[src/rtl/serial_subtractor.sv]
// Bit-serial subtractor: computes a - b - bin one bit per clock, LSB first,
// using a single full-subtractor cell behind a start/busy/done handshake.
module serial_subtractor #(
  parameter int unsigned WIDTH = 4
) (
  input  logic             clk,
  input  logic             rst_n,
  input  logic             start,
  input  logic [WIDTH-1:0] a,
  input  logic [WIDTH-1:0] b,
  input  logic             bin,
  output logic [WIDTH-1:0] D,
  output logic             bout,
  output logic             busy,
  output logic             done
);

  localparam int unsigned CW = $clog2(WIDTH);

  typedef enum logic {
    IDLE = 1'b0,
    RUN  = 1'b1
  } state_e;

  state_e           state_q;
  logic [WIDTH-1:0] a_q;
  logic [WIDTH-1:0] b_q;
  logic [WIDTH-1:0] res_q;
  logic [WIDTH-1:0] res_d;
  logic             br_q;
  logic             borrow_d;
  logic             diff_c;
  logic             last_c;
  logic [CW-1:0]    cnt_q;

  // Full-subtractor cell on the current operand LSBs and running borrow.
  always_comb begin
    diff_c   = a_q[0] ^ b_q[0] ^ br_q;
    borrow_d = (~a_q[0] & b_q[0]) | (~(a_q[0] ^ b_q[0]) & br_q);
    res_d    = {diff_c, res_q[WIDTH-1:1]};
    last_c   = (cnt_q == CW'(WIDTH - 1));
  end

  always_ff @(posedge clk or negedge rst_n) begin
    if (!rst_n) begin
      state_q <= IDLE;
      a_q     <= '0;
      b_q     <= '0;
      res_q   <= '0;
      br_q    <= 1'b0;
      cnt_q   <= '0;
      D       <= '0;
      bout    <= 1'b0;
      busy    <= 1'b0;
      done    <= 1'b0;
    end else begin
      done <= 1'b0;
      case (state_q)
        IDLE: begin
          if (start) begin
            a_q     <= a;
            b_q     <= b;
            br_q    <= bin;
            res_q   <= '0;
            cnt_q   <= '0;
            busy    <= 1'b1;
            state_q <= RUN;
          end
        end
        RUN: begin
          // Operands shift right so the next bit is always at position 0.
          a_q   <= {1'b0, a_q[WIDTH-1:1]};
          b_q   <= {1'b0, b_q[WIDTH-1:1]};
          br_q  <= borrow_d;
          res_q <= res_d;
          cnt_q <= cnt_q + CW'(1);
          if (last_c) begin
            D       <= res_d;
            bout    <= borrow_d;
            done    <= 1'b1;
            busy    <= 1'b0;
            state_q <= IDLE;
          end
        end
      endcase
    end
  end

endmodule

[config.mk]
export PLATFORM = asap7
export DESIGN_NAME = serial_subtractor
export DESIGN_NICKNAME = d
export VERILOG_FILES = /design/src/rtl/serial_subtractor.sv
export SDC_FILE = /design/constraint.sdc
export NUM_CORES = 1
export LEC_CHECK = 0
export BUFFER_PORTS_ARGS = -buffer_cell BUFx4_ASAP7_75t_R
export CORE_ASPECT_RATIO = 1.2
export CORE_UTILIZATION = 62
export CORNER = BC
export CTS_BUF_LIST = BUFx4_ASAP7_75t_R
export DETAILED_ROUTE_END_ITERATION = 10
export PLACE_DENSITY = 0.95
export SETUP_SLACK_MARGIN = 20.0
export SYNTH_ARGS = -nofsm -noshare
export SYNTH_HDL_FRONTEND = slang
export SYNTH_SLANG_ARGS = --single-unit
[constraint.sdc]
# times in ps, capacitances in fF
create_clock -name clk -period 240 [get_ports clk]
set_clock_uncertainty 5 [all_clocks]
set_input_delay 24 -clock clk [delete_from_list [all_inputs] [get_ports clk]]
set_output_delay 24 -clock clk [all_outputs]
set_load 0.5 [all_outputs]
==> out/qor.yml, run 1 <==
gp_congestion: 0.4929
dieWidth_um: 6.479
num_rows: 19
clock-root-buffer: "BUFx4"
wl_per_cell_um: 1.351
tns_ps: 0
ys_ff_latch: 22
rsz0062_at_grt: "false"
grt_max_degree: 23
drt_iter0_markers: 24
dp.cells: 166
drtPass1Iterations: 3
vias: 930
syn_avg_cell_area_um2: 0.1623
die_h_um: 7.375
cts_setup_buffers: 0
finalPower_mw: 0.6338
path_max_fanout: 2
ctsLongestPathBuffers: 2
cp_top_family: "adder cells"
clkTransAtPathRegs_ps: 17
crit_type: "flop to flop"
crit_buf_inv: 1
utilization_pct: 83.31
cp_slowest_stage_delay_ps: 46
post-route-period-util_pct: 62.86
seq_area_frac_synth_pct: 55.86
setup_viol: 0
cp_data_arrival_time_ps: 183
cts_max_level: 1
ys_types: 22
final_cells: 171
portBuffers: 18
ir_drop_mv: 13.21
power.density_mw_per_mm2: 33490
end_kind: "flop"
finalHoldViolCount: 0
ys_warn_count: 1
clock-sinks: 22
max_freq_mhz: 6629
hold_ws_ps: 3.367
final_antenna_net_count: 0
slew_headroom_pct: 78.06
dieArea_um2: 47.78
start_util_pct: 65.72
fillerInstances: 103
cp_cell_sequence: "INVx1 -> FAx1 -> AND2x4 -> AO21x2"
clkLatencyLatePin_ps: 38
viasPerCell: 5.439
final_cell_mix: "DFFASRHQNx1 (22), TIEHIx1 (22), BUFx4 (21)"
wirelength_um: 231
core-area_um2: 22.72
report.final.slew_viol_count: 0
grt_pass1_vias: 906
syn_inst: 92
hp-class: "primary input to flop"
synth_area_um2: 14.93
drive_gt1_share_pct: 35.34
cp_data_required_time_ps: 272
antenna_cells: 0
leakage_nw: 8.432
period_minus_slack_ps: 150.9
syn_to_final_growth_pct: 26.76
outcome: "completed"
drv_cap: 0
hpwlAfterDp_um: 178.4
nets: 148
drc: 0
tritoncts: "built"
grtUsageTotal_pct: 6.937
grt_pass1_wl_um: 406
tightest_slew_ps: 70.20
io_pins: 19
critPathSlowestCell: "FAx1"
cp-start-kind: "flop"
cts_buffers: 3
grt-ovfl-total: 0
[cell type report]
type | count | area (um2) | area share, %
Tap cell | 38 | 1.108 | 5.855
Multi-Input combinational cell | 51 | 5.438 | 28.74
Tie cell | 22 | 0.9623 | 5.085
Clock buffer | 3 | 0.3062 | 1.618
Inverter | 14 | 0.6998 | 3.698
Timing Repair Buffer | 21 | 2.070 | 10.94
Sequential cell | 22 | 8.340 | 44.07
[per-layer routing]
| metal | wire [um] | track usage, % | vias to the layer above |
|---|---|---|---|
| M5 | 7 | 3.078 | 0 |
| M2 | 75 | 14.25 | 501 |
| M6 | 0 | 0 | 0 |
| M3 | 129 | 14.91 | 61 |
| M7 | 0 | 0 | - |
| M4 | 19 | 1.757 | 11 |
| M1 | - | - | 357 |
[per-stage QoR]
step,area (um2),worst slack (ps)
floorplan,15.85,95.32
global placement,18.47,94.29
detailed placement,18.47,90.55
CTS,18.92,89.65
global route,18.92,83.55
finish,18.92,89.14
[where the power goes]
part | leakage, nW | total (mW) | internal (mW) | switching, mW
sequential | 2.55 | 0.281 | 0.233 | 0.0482
combinational | 5.66 | 0.284 | 0.155 | 0.129
clock | 0.228 | 0.0690 | 0.0302 | 0.0388
total | 8.43 | 0.634 | 0.418 | 0.216
[registers in the layout, summed over array words and instances, names as in the netlist]
| name | count |
|---|---|
| cnt_q | 2 |
| res_q | 3 |
| D | 4 |
| done | 1 |
| bout | 1 |
| br_q | 1 |
| state_q | 1 |
| busy | 1 |
| a_q | 4 |
| b_q | 4 |
[worst register-to-register path, stage delays in order (launching register included)]
cell         delay, ps
DFFASRHQNx1         44
INVx1               14
FAx1                46
AND2x4              23
AO21x2              17
[cells by family after synthesis]
kind of cell / synth area share (%)
AO/OA/AOI/OAI: 21.68
adder cells (fa/ha/maj): 1.367
buffers and inverters: 7.422
flip-flops: 55.86
AND/OR/NAND/NOR: 13.38
other: 0.2930
[cell usage after synthesis (all sizes together)]
cell | n | area [um2]
OA21 | 4 | 0.4082
NAND2 | 14 | 1.225
OA31 | 1 | 0.2187
INV | 14 | 0.6998
FA | 1 | 0.2041
AOI21 | 7 | 0.8165
OR3 | 2 | 0.1895
TIEHI | 1 | 0.04374
OAI21 | 2 | 0.2333
BUF | 4 | 0.4082
DFFASRHQN | 22 | 8.340
AND2 | 5 | 0.4957
AND3 | 1 | 0.08748
OAI22 | 1 | 0.1458
OA211 | 9 | 1.050
AO21 | 4 | 0.3645
[final timing paths]
| kind | startpoint | end | slack [ps] | depth (start not counted) |
|---|---|---|---|---|
| max | b_q[0]$_DFFE_PN0P_ | D[3]$_DFFE_PN0P_ | 89 | 4 |
| min | b[3] | b_q[3]$_DFFE_PN0P_ | 3 | 2 |
| max reg2reg | b_q[0]$_DFFE_PN0P_ | D[3]$_DFFE_PN0P_ | 89 | 4 |
| min reg2reg | a_q[2]$_DFFE_PN0P_ | a_q[1]$_DFFE_PN0P_ | 33 | 1 |
| max in group asynchronous | rst_n | a_q[3]$_DFFE_PN0P_ | 199 | 3 |
| min in group asynchronous | rst_n | cnt_q[1]$_DFFE_PN0P_ | 15 | 3 |
[repair_timing]
action / 4_1_cts / 5_1_grt
hold buffers: 2 / 0
endpoints found under the hold margin: 22 / 0
gates resized for setup: 0 / 0
setup endpoints to repair: 0 / 0
Note: power is estimated with default switching activity, not from simulation.
==> run 2: changes to the inputs <==
--- a/config.mk
+++ b/config.mk
@@ -7,11 +7,11 @@
 export LEC_CHECK = 0
 export BUFFER_PORTS_ARGS = -buffer_cell BUFx4_ASAP7_75t_R
 export CORE_ASPECT_RATIO = 1.2
-export CORE_UTILIZATION = 62
+export CORE_UTILIZATION = 52
 export CORNER = BC
 export CTS_BUF_LIST = BUFx4_ASAP7_75t_R
 export DETAILED_ROUTE_END_ITERATION = 10
-export PLACE_DENSITY = 0.95
+export PLACE_DENSITY = 0.86
 export SETUP_SLACK_MARGIN = 20.0
 export SYNTH_ARGS = -nofsm -noshare
 export SYNTH_HDL_FRONTEND = slang
==> constraint.sdc (replaced) <==
# times in ps, capacitances in fF
create_clock -name clk -period 136 [get_ports clk]
set_clock_uncertainty 5 [all_clocks]
set_input_delay 13.6 -clock clk [delete_from_list [all_inputs] [get_ports clk]]
set_output_delay 13.6 -clock clk [all_outputs]
set_load 0.5 [all_outputs]
==> run 2 against run 1 <==
Effect of this change:
- the flow now finishes with violations (negative setup slack)
- maximum frequency is 1.8% higher
- clock power grew 80%
- sequential share of layout area decreased by 6.0 points
- critical path depth did not move
- sequential cell count is the same
- core utilization fell by 3.8 points
- largest cell class unchanged
- non-clock buffer count increased by 26
- first-iteration DRC count rose by 79%
- final cell count is 18% higher
- routed wire length up 19%
- register-to-register slack worse by 100 ps
- hold slack worse by 3.3 ps
==> out/qor.yml, run 2 (synthesis gave the netlist of run 1 again) <==
final_cells: 201  # was 171
vias: 1077  # was 930
path_max_fanout: 2  # unchanged
utilization_pct: 79.52  # was 83.31%
wl_per_cell_um: 1.373  # was 1.351 um
gp_congestion: 0.4795  # was 0.4929
antenna_cells: 0  # unchanged
cts_max_level: 1  # unchanged
dpl_cell_area_um2: 19.38  # was 18.47 um2
final_area_um2: 21.91  # was 18.92 um2
dieWidth_um: 6.891  # was 6.479 um
grt_max_degree: 23  # unchanged
grt_pass1_wl_um: 474  # was 406 um
clkTransAtPathRegs_ps: 17  # about the same
cp_data_required_time_ps: 159  # was 272 ps
drive_gt1_share_pct: 47.17  # was 35.34%
p_int_mw: 0.9271  # was 0.4182 mW
syn_to_final_growth_pct: 46.78  # was 26.76%
drt_iter0_markers: 43  # was 24
switching_share_pct: 32.74  # was 34.01%
post-route-period-util_pct: 108.9  # was 62.86%
end_kind: "flop"  # unchanged
rsz0062_at_grt: "true"  # was false
drc: 0  # unchanged
tritoncts: "built"  # unchanged
max_freq_mhz: 6750  # was 6629 MHz
final_antenna_net_count: 0  # unchanged
p_seq_share_pct: 35.4  # was 44.3%
setup_viol: 5  # was 0
start_util_pct: 54.18  # was 65.72%
drv_cap: 0  # unchanged
grt_pass1_vias: 1083  # was 906
power_frac_comb_pct: 55.6  # was 44.8%
ctsLongestPathBuffers: 2  # unchanged
grt-ovfl-total: 0  # unchanged
drtPass1Iterations: 2  # was 3
clkLatencyLatePin_ps: 39  # was 38 ps
grtUsageTotal_pct: 6.892  # was 6.937%
dieArea_um2: 54.23  # was 47.78 um2
clock-root-buffer: "BUFx4"  # unchanged
tightest_slew_ps: 69.51  # was 70.20 ps
clkPwrFrac_pct: 9.0  # was 10.9%
dp.cells: 177  # was 166
portBuffers: 18  # unchanged
reg_top3: "D (4), a_q (4), b_q (4)"  # unchanged
cts_buffers: 3  # unchanged
report.final.slew_viol_count: 0  # unchanged
die_h_um: 7.869  # was 7.375 um
outcome: "complete, but fails checks"  # was completed
slew_headroom_pct: 78.28  # was 78.06%
period_minus_slack_ps: 148.2  # was 150.9 ps
tns_ps: -32.19  # was 0 ps
ir_drop_mv: 30.28  # was 13.21 mV
failed_checks: "negative setup slack"
num_rows: 21  # was 19
power.density_mw_per_mm2: 62900  # was 33490 mW/mm2
hp-class: "primary input to flop"  # unchanged
hold_ws_ps: 0.05850  # was 3.367 ps
fillerInstances: 126  # was 103
io_pins: 19  # unchanged
nets: 174  # was 148
cp-start-kind: "flop"  # unchanged
leakage_nw: 11.11  # was 8.432 nW
p_sw_mw: 0.4512  # was 0.2156 mW
clock-sinks: 22  # unchanged
finalHoldViolCount: 0  # unchanged
crit_type: "flop to flop"  # unchanged
worst_slack_ps: -12.15  # was 89.14 ps
hpwlAfterDp_um: 193.9  # was 178.4 um
wirelength_um: 276  # was 231 um
core-area_um2: 27.56  # was 22.72 um2
final_cell_mix: "DFFASRHQNx1 (22), TIEHIx1 (22), BUFx3 (19)"  # was DFFASRHQNx1 (22), TIEHIx1 (22), BUFx4 (21)
viasPerCell: 5.358  # was 5.439
cp_data_arrival_time_ps: 171  # was 183 ps
run 2: layout make-up:
class / instances / area [um2] / area share, %
clock buffers: 3 / 0.3062 / 1.397
inverters: 14 / 0.7436 / 3.393
tie cells: 22 / 0.9623 / 4.391
well taps: 42 / 1.225 / 5.589
multi-input cells: 51 / 5.613 / 25.62
repair buffers: 47 / 4.724 / 21.56
flip-flops and latches: 22 / 8.340 / 38.06
run 2: power groups by stage:
| stage | Combinational, mW | Clock [mW] | Sequential (mW) |
|---|---|---|---|
| final | 0.767 | 0.124 | 0.488 |
| after global routing | 0.794 | 0.130 | 0.495 |
| after CTS | 0.723 | 0.123 | 0.486 |
| after detailed placement | 0.566 | 0 | 0.491 |
| after global placement | 0.553 | 0 | 0.488 |
| after floorplan | 0.408 | 0 | 0.488 |
run 2: worst paths after layout:
check                              startpoint                   end  slack (ps)  cells after the start
max                        b_q[0]$_DFFE_PN0P_  res_q[3]$_DFFE_PN0P_         -12                      4
min                                      b[2]    b_q[2]$_DFFE_PN0P_        0.06                      4
max reg2reg                b_q[0]$_DFFE_PN0P_  res_q[3]$_DFFE_PN0P_         -12                      4
min reg2reg                b_q[1]$_DFFE_PN0P_    b_q[0]$_DFFE_PN0P_          34                      1
max in group asynchronous               rst_n    b_q[0]$_DFFE_PN0P_         106                      3
min in group asynchronous               rst_n      D[2]$_DFFE_PN0P_           5                      3
run 2: metal layers:
metal | GRT usage, % | vias up | wire, um | part of all wire [%]
M7 | 0 | - | 0 | 0
M2 | 13.29 | 609 | 91 | 33
M6 | 0 | 0 | 0 | 0
M4 | 1.881 | 12 | 18 | 6.5
M1 | - | 409 | - | -
M3 | 15.83 | 47 | 158 | 57
M5 | 2.579 | 0 | 7 | 2.5
run 2: metrics by stage:
stage | setup WS (ps) | power, mW
2_1_floorplan | -7.079 | 0.8955
3_3_place_gp | -9.335 | 1.040
3_5_place_dp | -13.56 | 1.056
4_1_cts | -11.89 | 1.332
5_1_grt | -15.50 | 1.420
6_report | -12.15 | 1.378
run 2: timing repair:
item                                    in CTS  in global routing
endpoints found under the hold margin       25                  0
hold buffers                                 5                  0
endpoints found under the setup margin      25                 27
pin swaps                                   14                  2
cloned                                       1                  0
resized for setup                           11                  4
setup buffers                               12                  3
run 2: worst max-delay path, stage by stage, from the launching register on:
cell         delay (ps)
DFFASRHQNx1          44
INVx1                13
FAx1                 43
BUFx3                19
AO21x1               12
==> run 3: changes to the inputs <==
--- a/config.mk
+++ b/config.mk
@@ -9,7 +9,7 @@
 export CORE_ASPECT_RATIO = 1.2
 export CORE_UTILIZATION = 52
 export CORNER = BC
-export CTS_BUF_LIST = BUFx4_ASAP7_75t_R
+export CTS_BUF_LIST = BUFx8_ASAP7_75t_R
 export DETAILED_ROUTE_END_ITERATION = 10
 export PLACE_DENSITY = 0.86
 export SETUP_SLACK_MARGIN = 20.0
==> run 3 against run 2 <==
Effect of this change:
- the flow still finishes with violations (negative setup slack)
- sequential share of layout area fell by 0.55 points
- setup slack got worse by 0.10 ps
- via count rose by 0.56%
- final cell count fell by 0.50%
- die area did not move
- routed wire length rose by 4.3%
- combinational power rose by 2%
- largest cell class unchanged
- largest power group unchanged
- highest routed layer unchanged
==> out/qor.yml, run 3 (synthesis gave the netlist of run 1 again) <==
clock-sinks: 22  # unchanged
rsz0062_at_grt: "true"  # unchanged
ctsLongestPathBuffers: 2  # unchanged
syn_to_final_growth_pct: 48.92  # was 46.78%
dieWidth_um: 6.891  # unchanged
worst_slack_ps: -12.25  # was -12.15 ps
grt-ovfl-total: 0  # unchanged
finalHoldViolCount: 0  # unchanged
hpwlAfterDp_um: 193.9  # unchanged
failed_checks: "negative setup slack"  # unchanged
viasPerCell: 5.415  # was 5.358
leakage_nw: 11.53  # was 11.11 nW
crit_type: "flop to flop"  # unchanged
report.final.slew_viol_count: 0  # unchanged
cts_buffers: 3  # unchanged
cp_data_required_time_ps: 152  # was 159 ps
reg2regPathDepth: 4  # unchanged
place_ws_ps: -13.56  # unchanged
nets: 173  # was 174
drc: 0  # unchanged
io_pins: 19  # unchanged
end_kind: "flop"  # unchanged
clkLatencyLatePin_ps: 34  # was 39 ps
gp_congestion: 0.4795  # unchanged
outcome: "complete, but fails checks"  # unchanged
reg_top3: "D (4), a_q (4), b_q (4)"  # unchanged
p_int_mw: 0.9828  # was 0.9271 mW
num_rows: 21  # unchanged
power_frac_comb_pct: 54.0  # was 55.6%
dieArea_um2: 54.23  # unchanged
ir_drop_mv: 34.89  # was 30.28 mV
tightest_slew_ps: 68.19  # was 69.51 ps
fillerInstances: 112  # was 126
cp_data_arrival_time_ps: 164  # was 171 ps
drt_iter0_markers: 28  # was 43
portBuffers: 18  # unchanged
switching_share_pct: 32.24  # was 32.74%
p_sw_mw: 0.4675  # was 0.4512 mW
tritoncts: "built"  # unchanged
max_freq_mhz: 6745  # was 6750 MHz
post-route-period-util_pct: 109.0  # was 108.9%
wirelength_um: 288  # was 276 um
start_util_pct: 54.18  # unchanged
cp-start-kind: "flop"  # unchanged
power.density_mw_per_mm2: 65230  # was 62900 mW/mm2
r2r_start: "b_q[0]$_DFFE_PN0P_"  # unchanged
endpoint: "res_q[3]$_DFFE_PN0P_"  # unchanged
period_minus_slack_ps: 148.3  # was 148.2 ps
critPathSlowestCell: "FAx1"  # was DFFASRHQNx1
clkPwrFrac_pct: 11.9  # was 9.0%
grt_max_degree: 23  # unchanged
hp-class: "primary input to flop"  # unchanged
die_h_um: 7.869  # unchanged
crit-reg2reg-capture: "res_q[3]$_DFFE_PN0P_"  # unchanged
slew_headroom_pct: 78.69  # was 78.28%
antenna_cells: 0  # unchanged
path_max_fanout: 2  # unchanged
final_cell_mix: "DFFASRHQNx1 (22), TIEHIx1 (22), BUFx3 (18)"  # was DFFASRHQNx1 (22), TIEHIx1 (22), BUFx3 (19)
reg2reg_slack_ps: -12  # about the same
final_antenna_net_count: 0  # unchanged
cp_cell_sequence: "INVx1 -> FAx1 -> BUFx3 -> AO21x1"  # unchanged
p_seq_share_pct: 34.2  # was 35.4%
clkTransAtPathRegs_ps: 12  # was 17 ps
startpoint: "b_q[0]$_DFFE_PN0P_"  # unchanged
core-area_um2: 27.56  # unchanged
setup_viol: 5  # unchanged
drtPass1Iterations: 3  # was 2
grt_pass1_vias: 1077  # was 1083
wl_per_cell_um: 1.440  # was 1.373 um
tns_ps: -32.41  # was -32.19 ps
clock-root-buffer: "BUFx8"  # was BUFx4
cp_slowest_stage_delay_ps: 43  # was 44 ps
drv_cap: 0  # unchanged
grtUsageTotal_pct: 6.973  # was 6.892%
grt_pass1_wl_um: 483  # was 474 um
vias: 1083  # was 1077
drive_gt1_share_pct: 48.10  # was 47.17%
cts_max_level: 1  # unchanged
==> run 3: how the worst min path moves through the flow <==
| stage | cells after the start | slack, ps | to | from |
|---|---|---|---|---|
| 6_report | 3 | 5 | res_q[2]$_DFFE_PN0P_ | start |
| 5_1_grt | 3 | 6 | res_q[2]$_DFFE_PN0P_ | start |
| 4_1_cts | 2 | 0.03 | a_q[3]$_DFFE_PN0P_ | a[3] |
| 3_5_place_dp | 1 | 18 | D[0]$_DFFE_PN0P_ | rst_n |
| 3_3_place_gp | 1 | 18 | D[0]$_DFFE_PN0P_ | rst_n |
| 2_1_floorplan | 0 | -8 | D[0]$_DFFE_PN0P_ | rst_n |
==> run 3: what timing repair did <==
action,in CTS,in global routing
hold endpoints to repair,23,1
pin swaps,13,3
gates cloned,1,0
setup endpoints to repair,24,27
hold buffers,3,1
setup buffers,12,3
gates resized for setup,12,6
==> run 3: worst max-delay path: cells and delay by family (launching register included) <==
kind / cells / cell delay (ps)
AOI/OAI and AO/OA: 1 / 12
buffers and inverters: 2 / 33
adders and majority gates: 1 / 43
DFF: 1 / 42
==> run 3: area by class of cell <==
class / count / area, um2 / share of cell area [%]
clock buffer: 3 / 0.5249 / 2.361
tie: 22 / 0.9623 / 4.328
multi-input combinational: 51 / 5.730 / 25.77
timing repair buffer: 46 / 4.709 / 21.18
inverter: 14 / 0.7436 / 3.344
tap: 42 / 1.225 / 5.508
sequential: 22 / 8.340 / 37.51
==> run 3: layer usage <==
| layer | vias to the layer above | routed length, um | track usage, % |
|---|---|---|---|
| M1 | 407 | - | - |
| M5 | 0 | 6 | 1.934 |
| M4 | 13 | 20 | 1.731 |
| M2 | 607 | 92 | 13.50 |
| M6 | 0 | 0 | 0 |
| M3 | 56 | 169 | 16.62 |
| M7 | - | 0 | 0 |
==> run 3: per-stage QoR <==
stage	total power [mW]	instances	hold slack (ps)	utilization [%]	instance area, um2
finish	1.450	200	5.133	80.69	22.23
global route	1.491	200	6.188	80.69	22.23
global placement	1.040	177	17.81	70.32	19.38
detailed placement	1.056	177	17.94	70.32	19.38
CTS	1.391	196	0.02663	78.62	21.67
floorplan	0.8955	113	-8.304	-	15.91
==> run 3: power by group through the flow <==
stage	logic (mW)	registers (mW)	clock network, mW
final	0.783	0.495	0.172
after global placement	0.553	0.488	0
after detailed placement	0.566	0.491	0
after CTS	0.730	0.489	0.172
after floorplan	0.408	0.488	0
after global routing	0.809	0.502	0.180
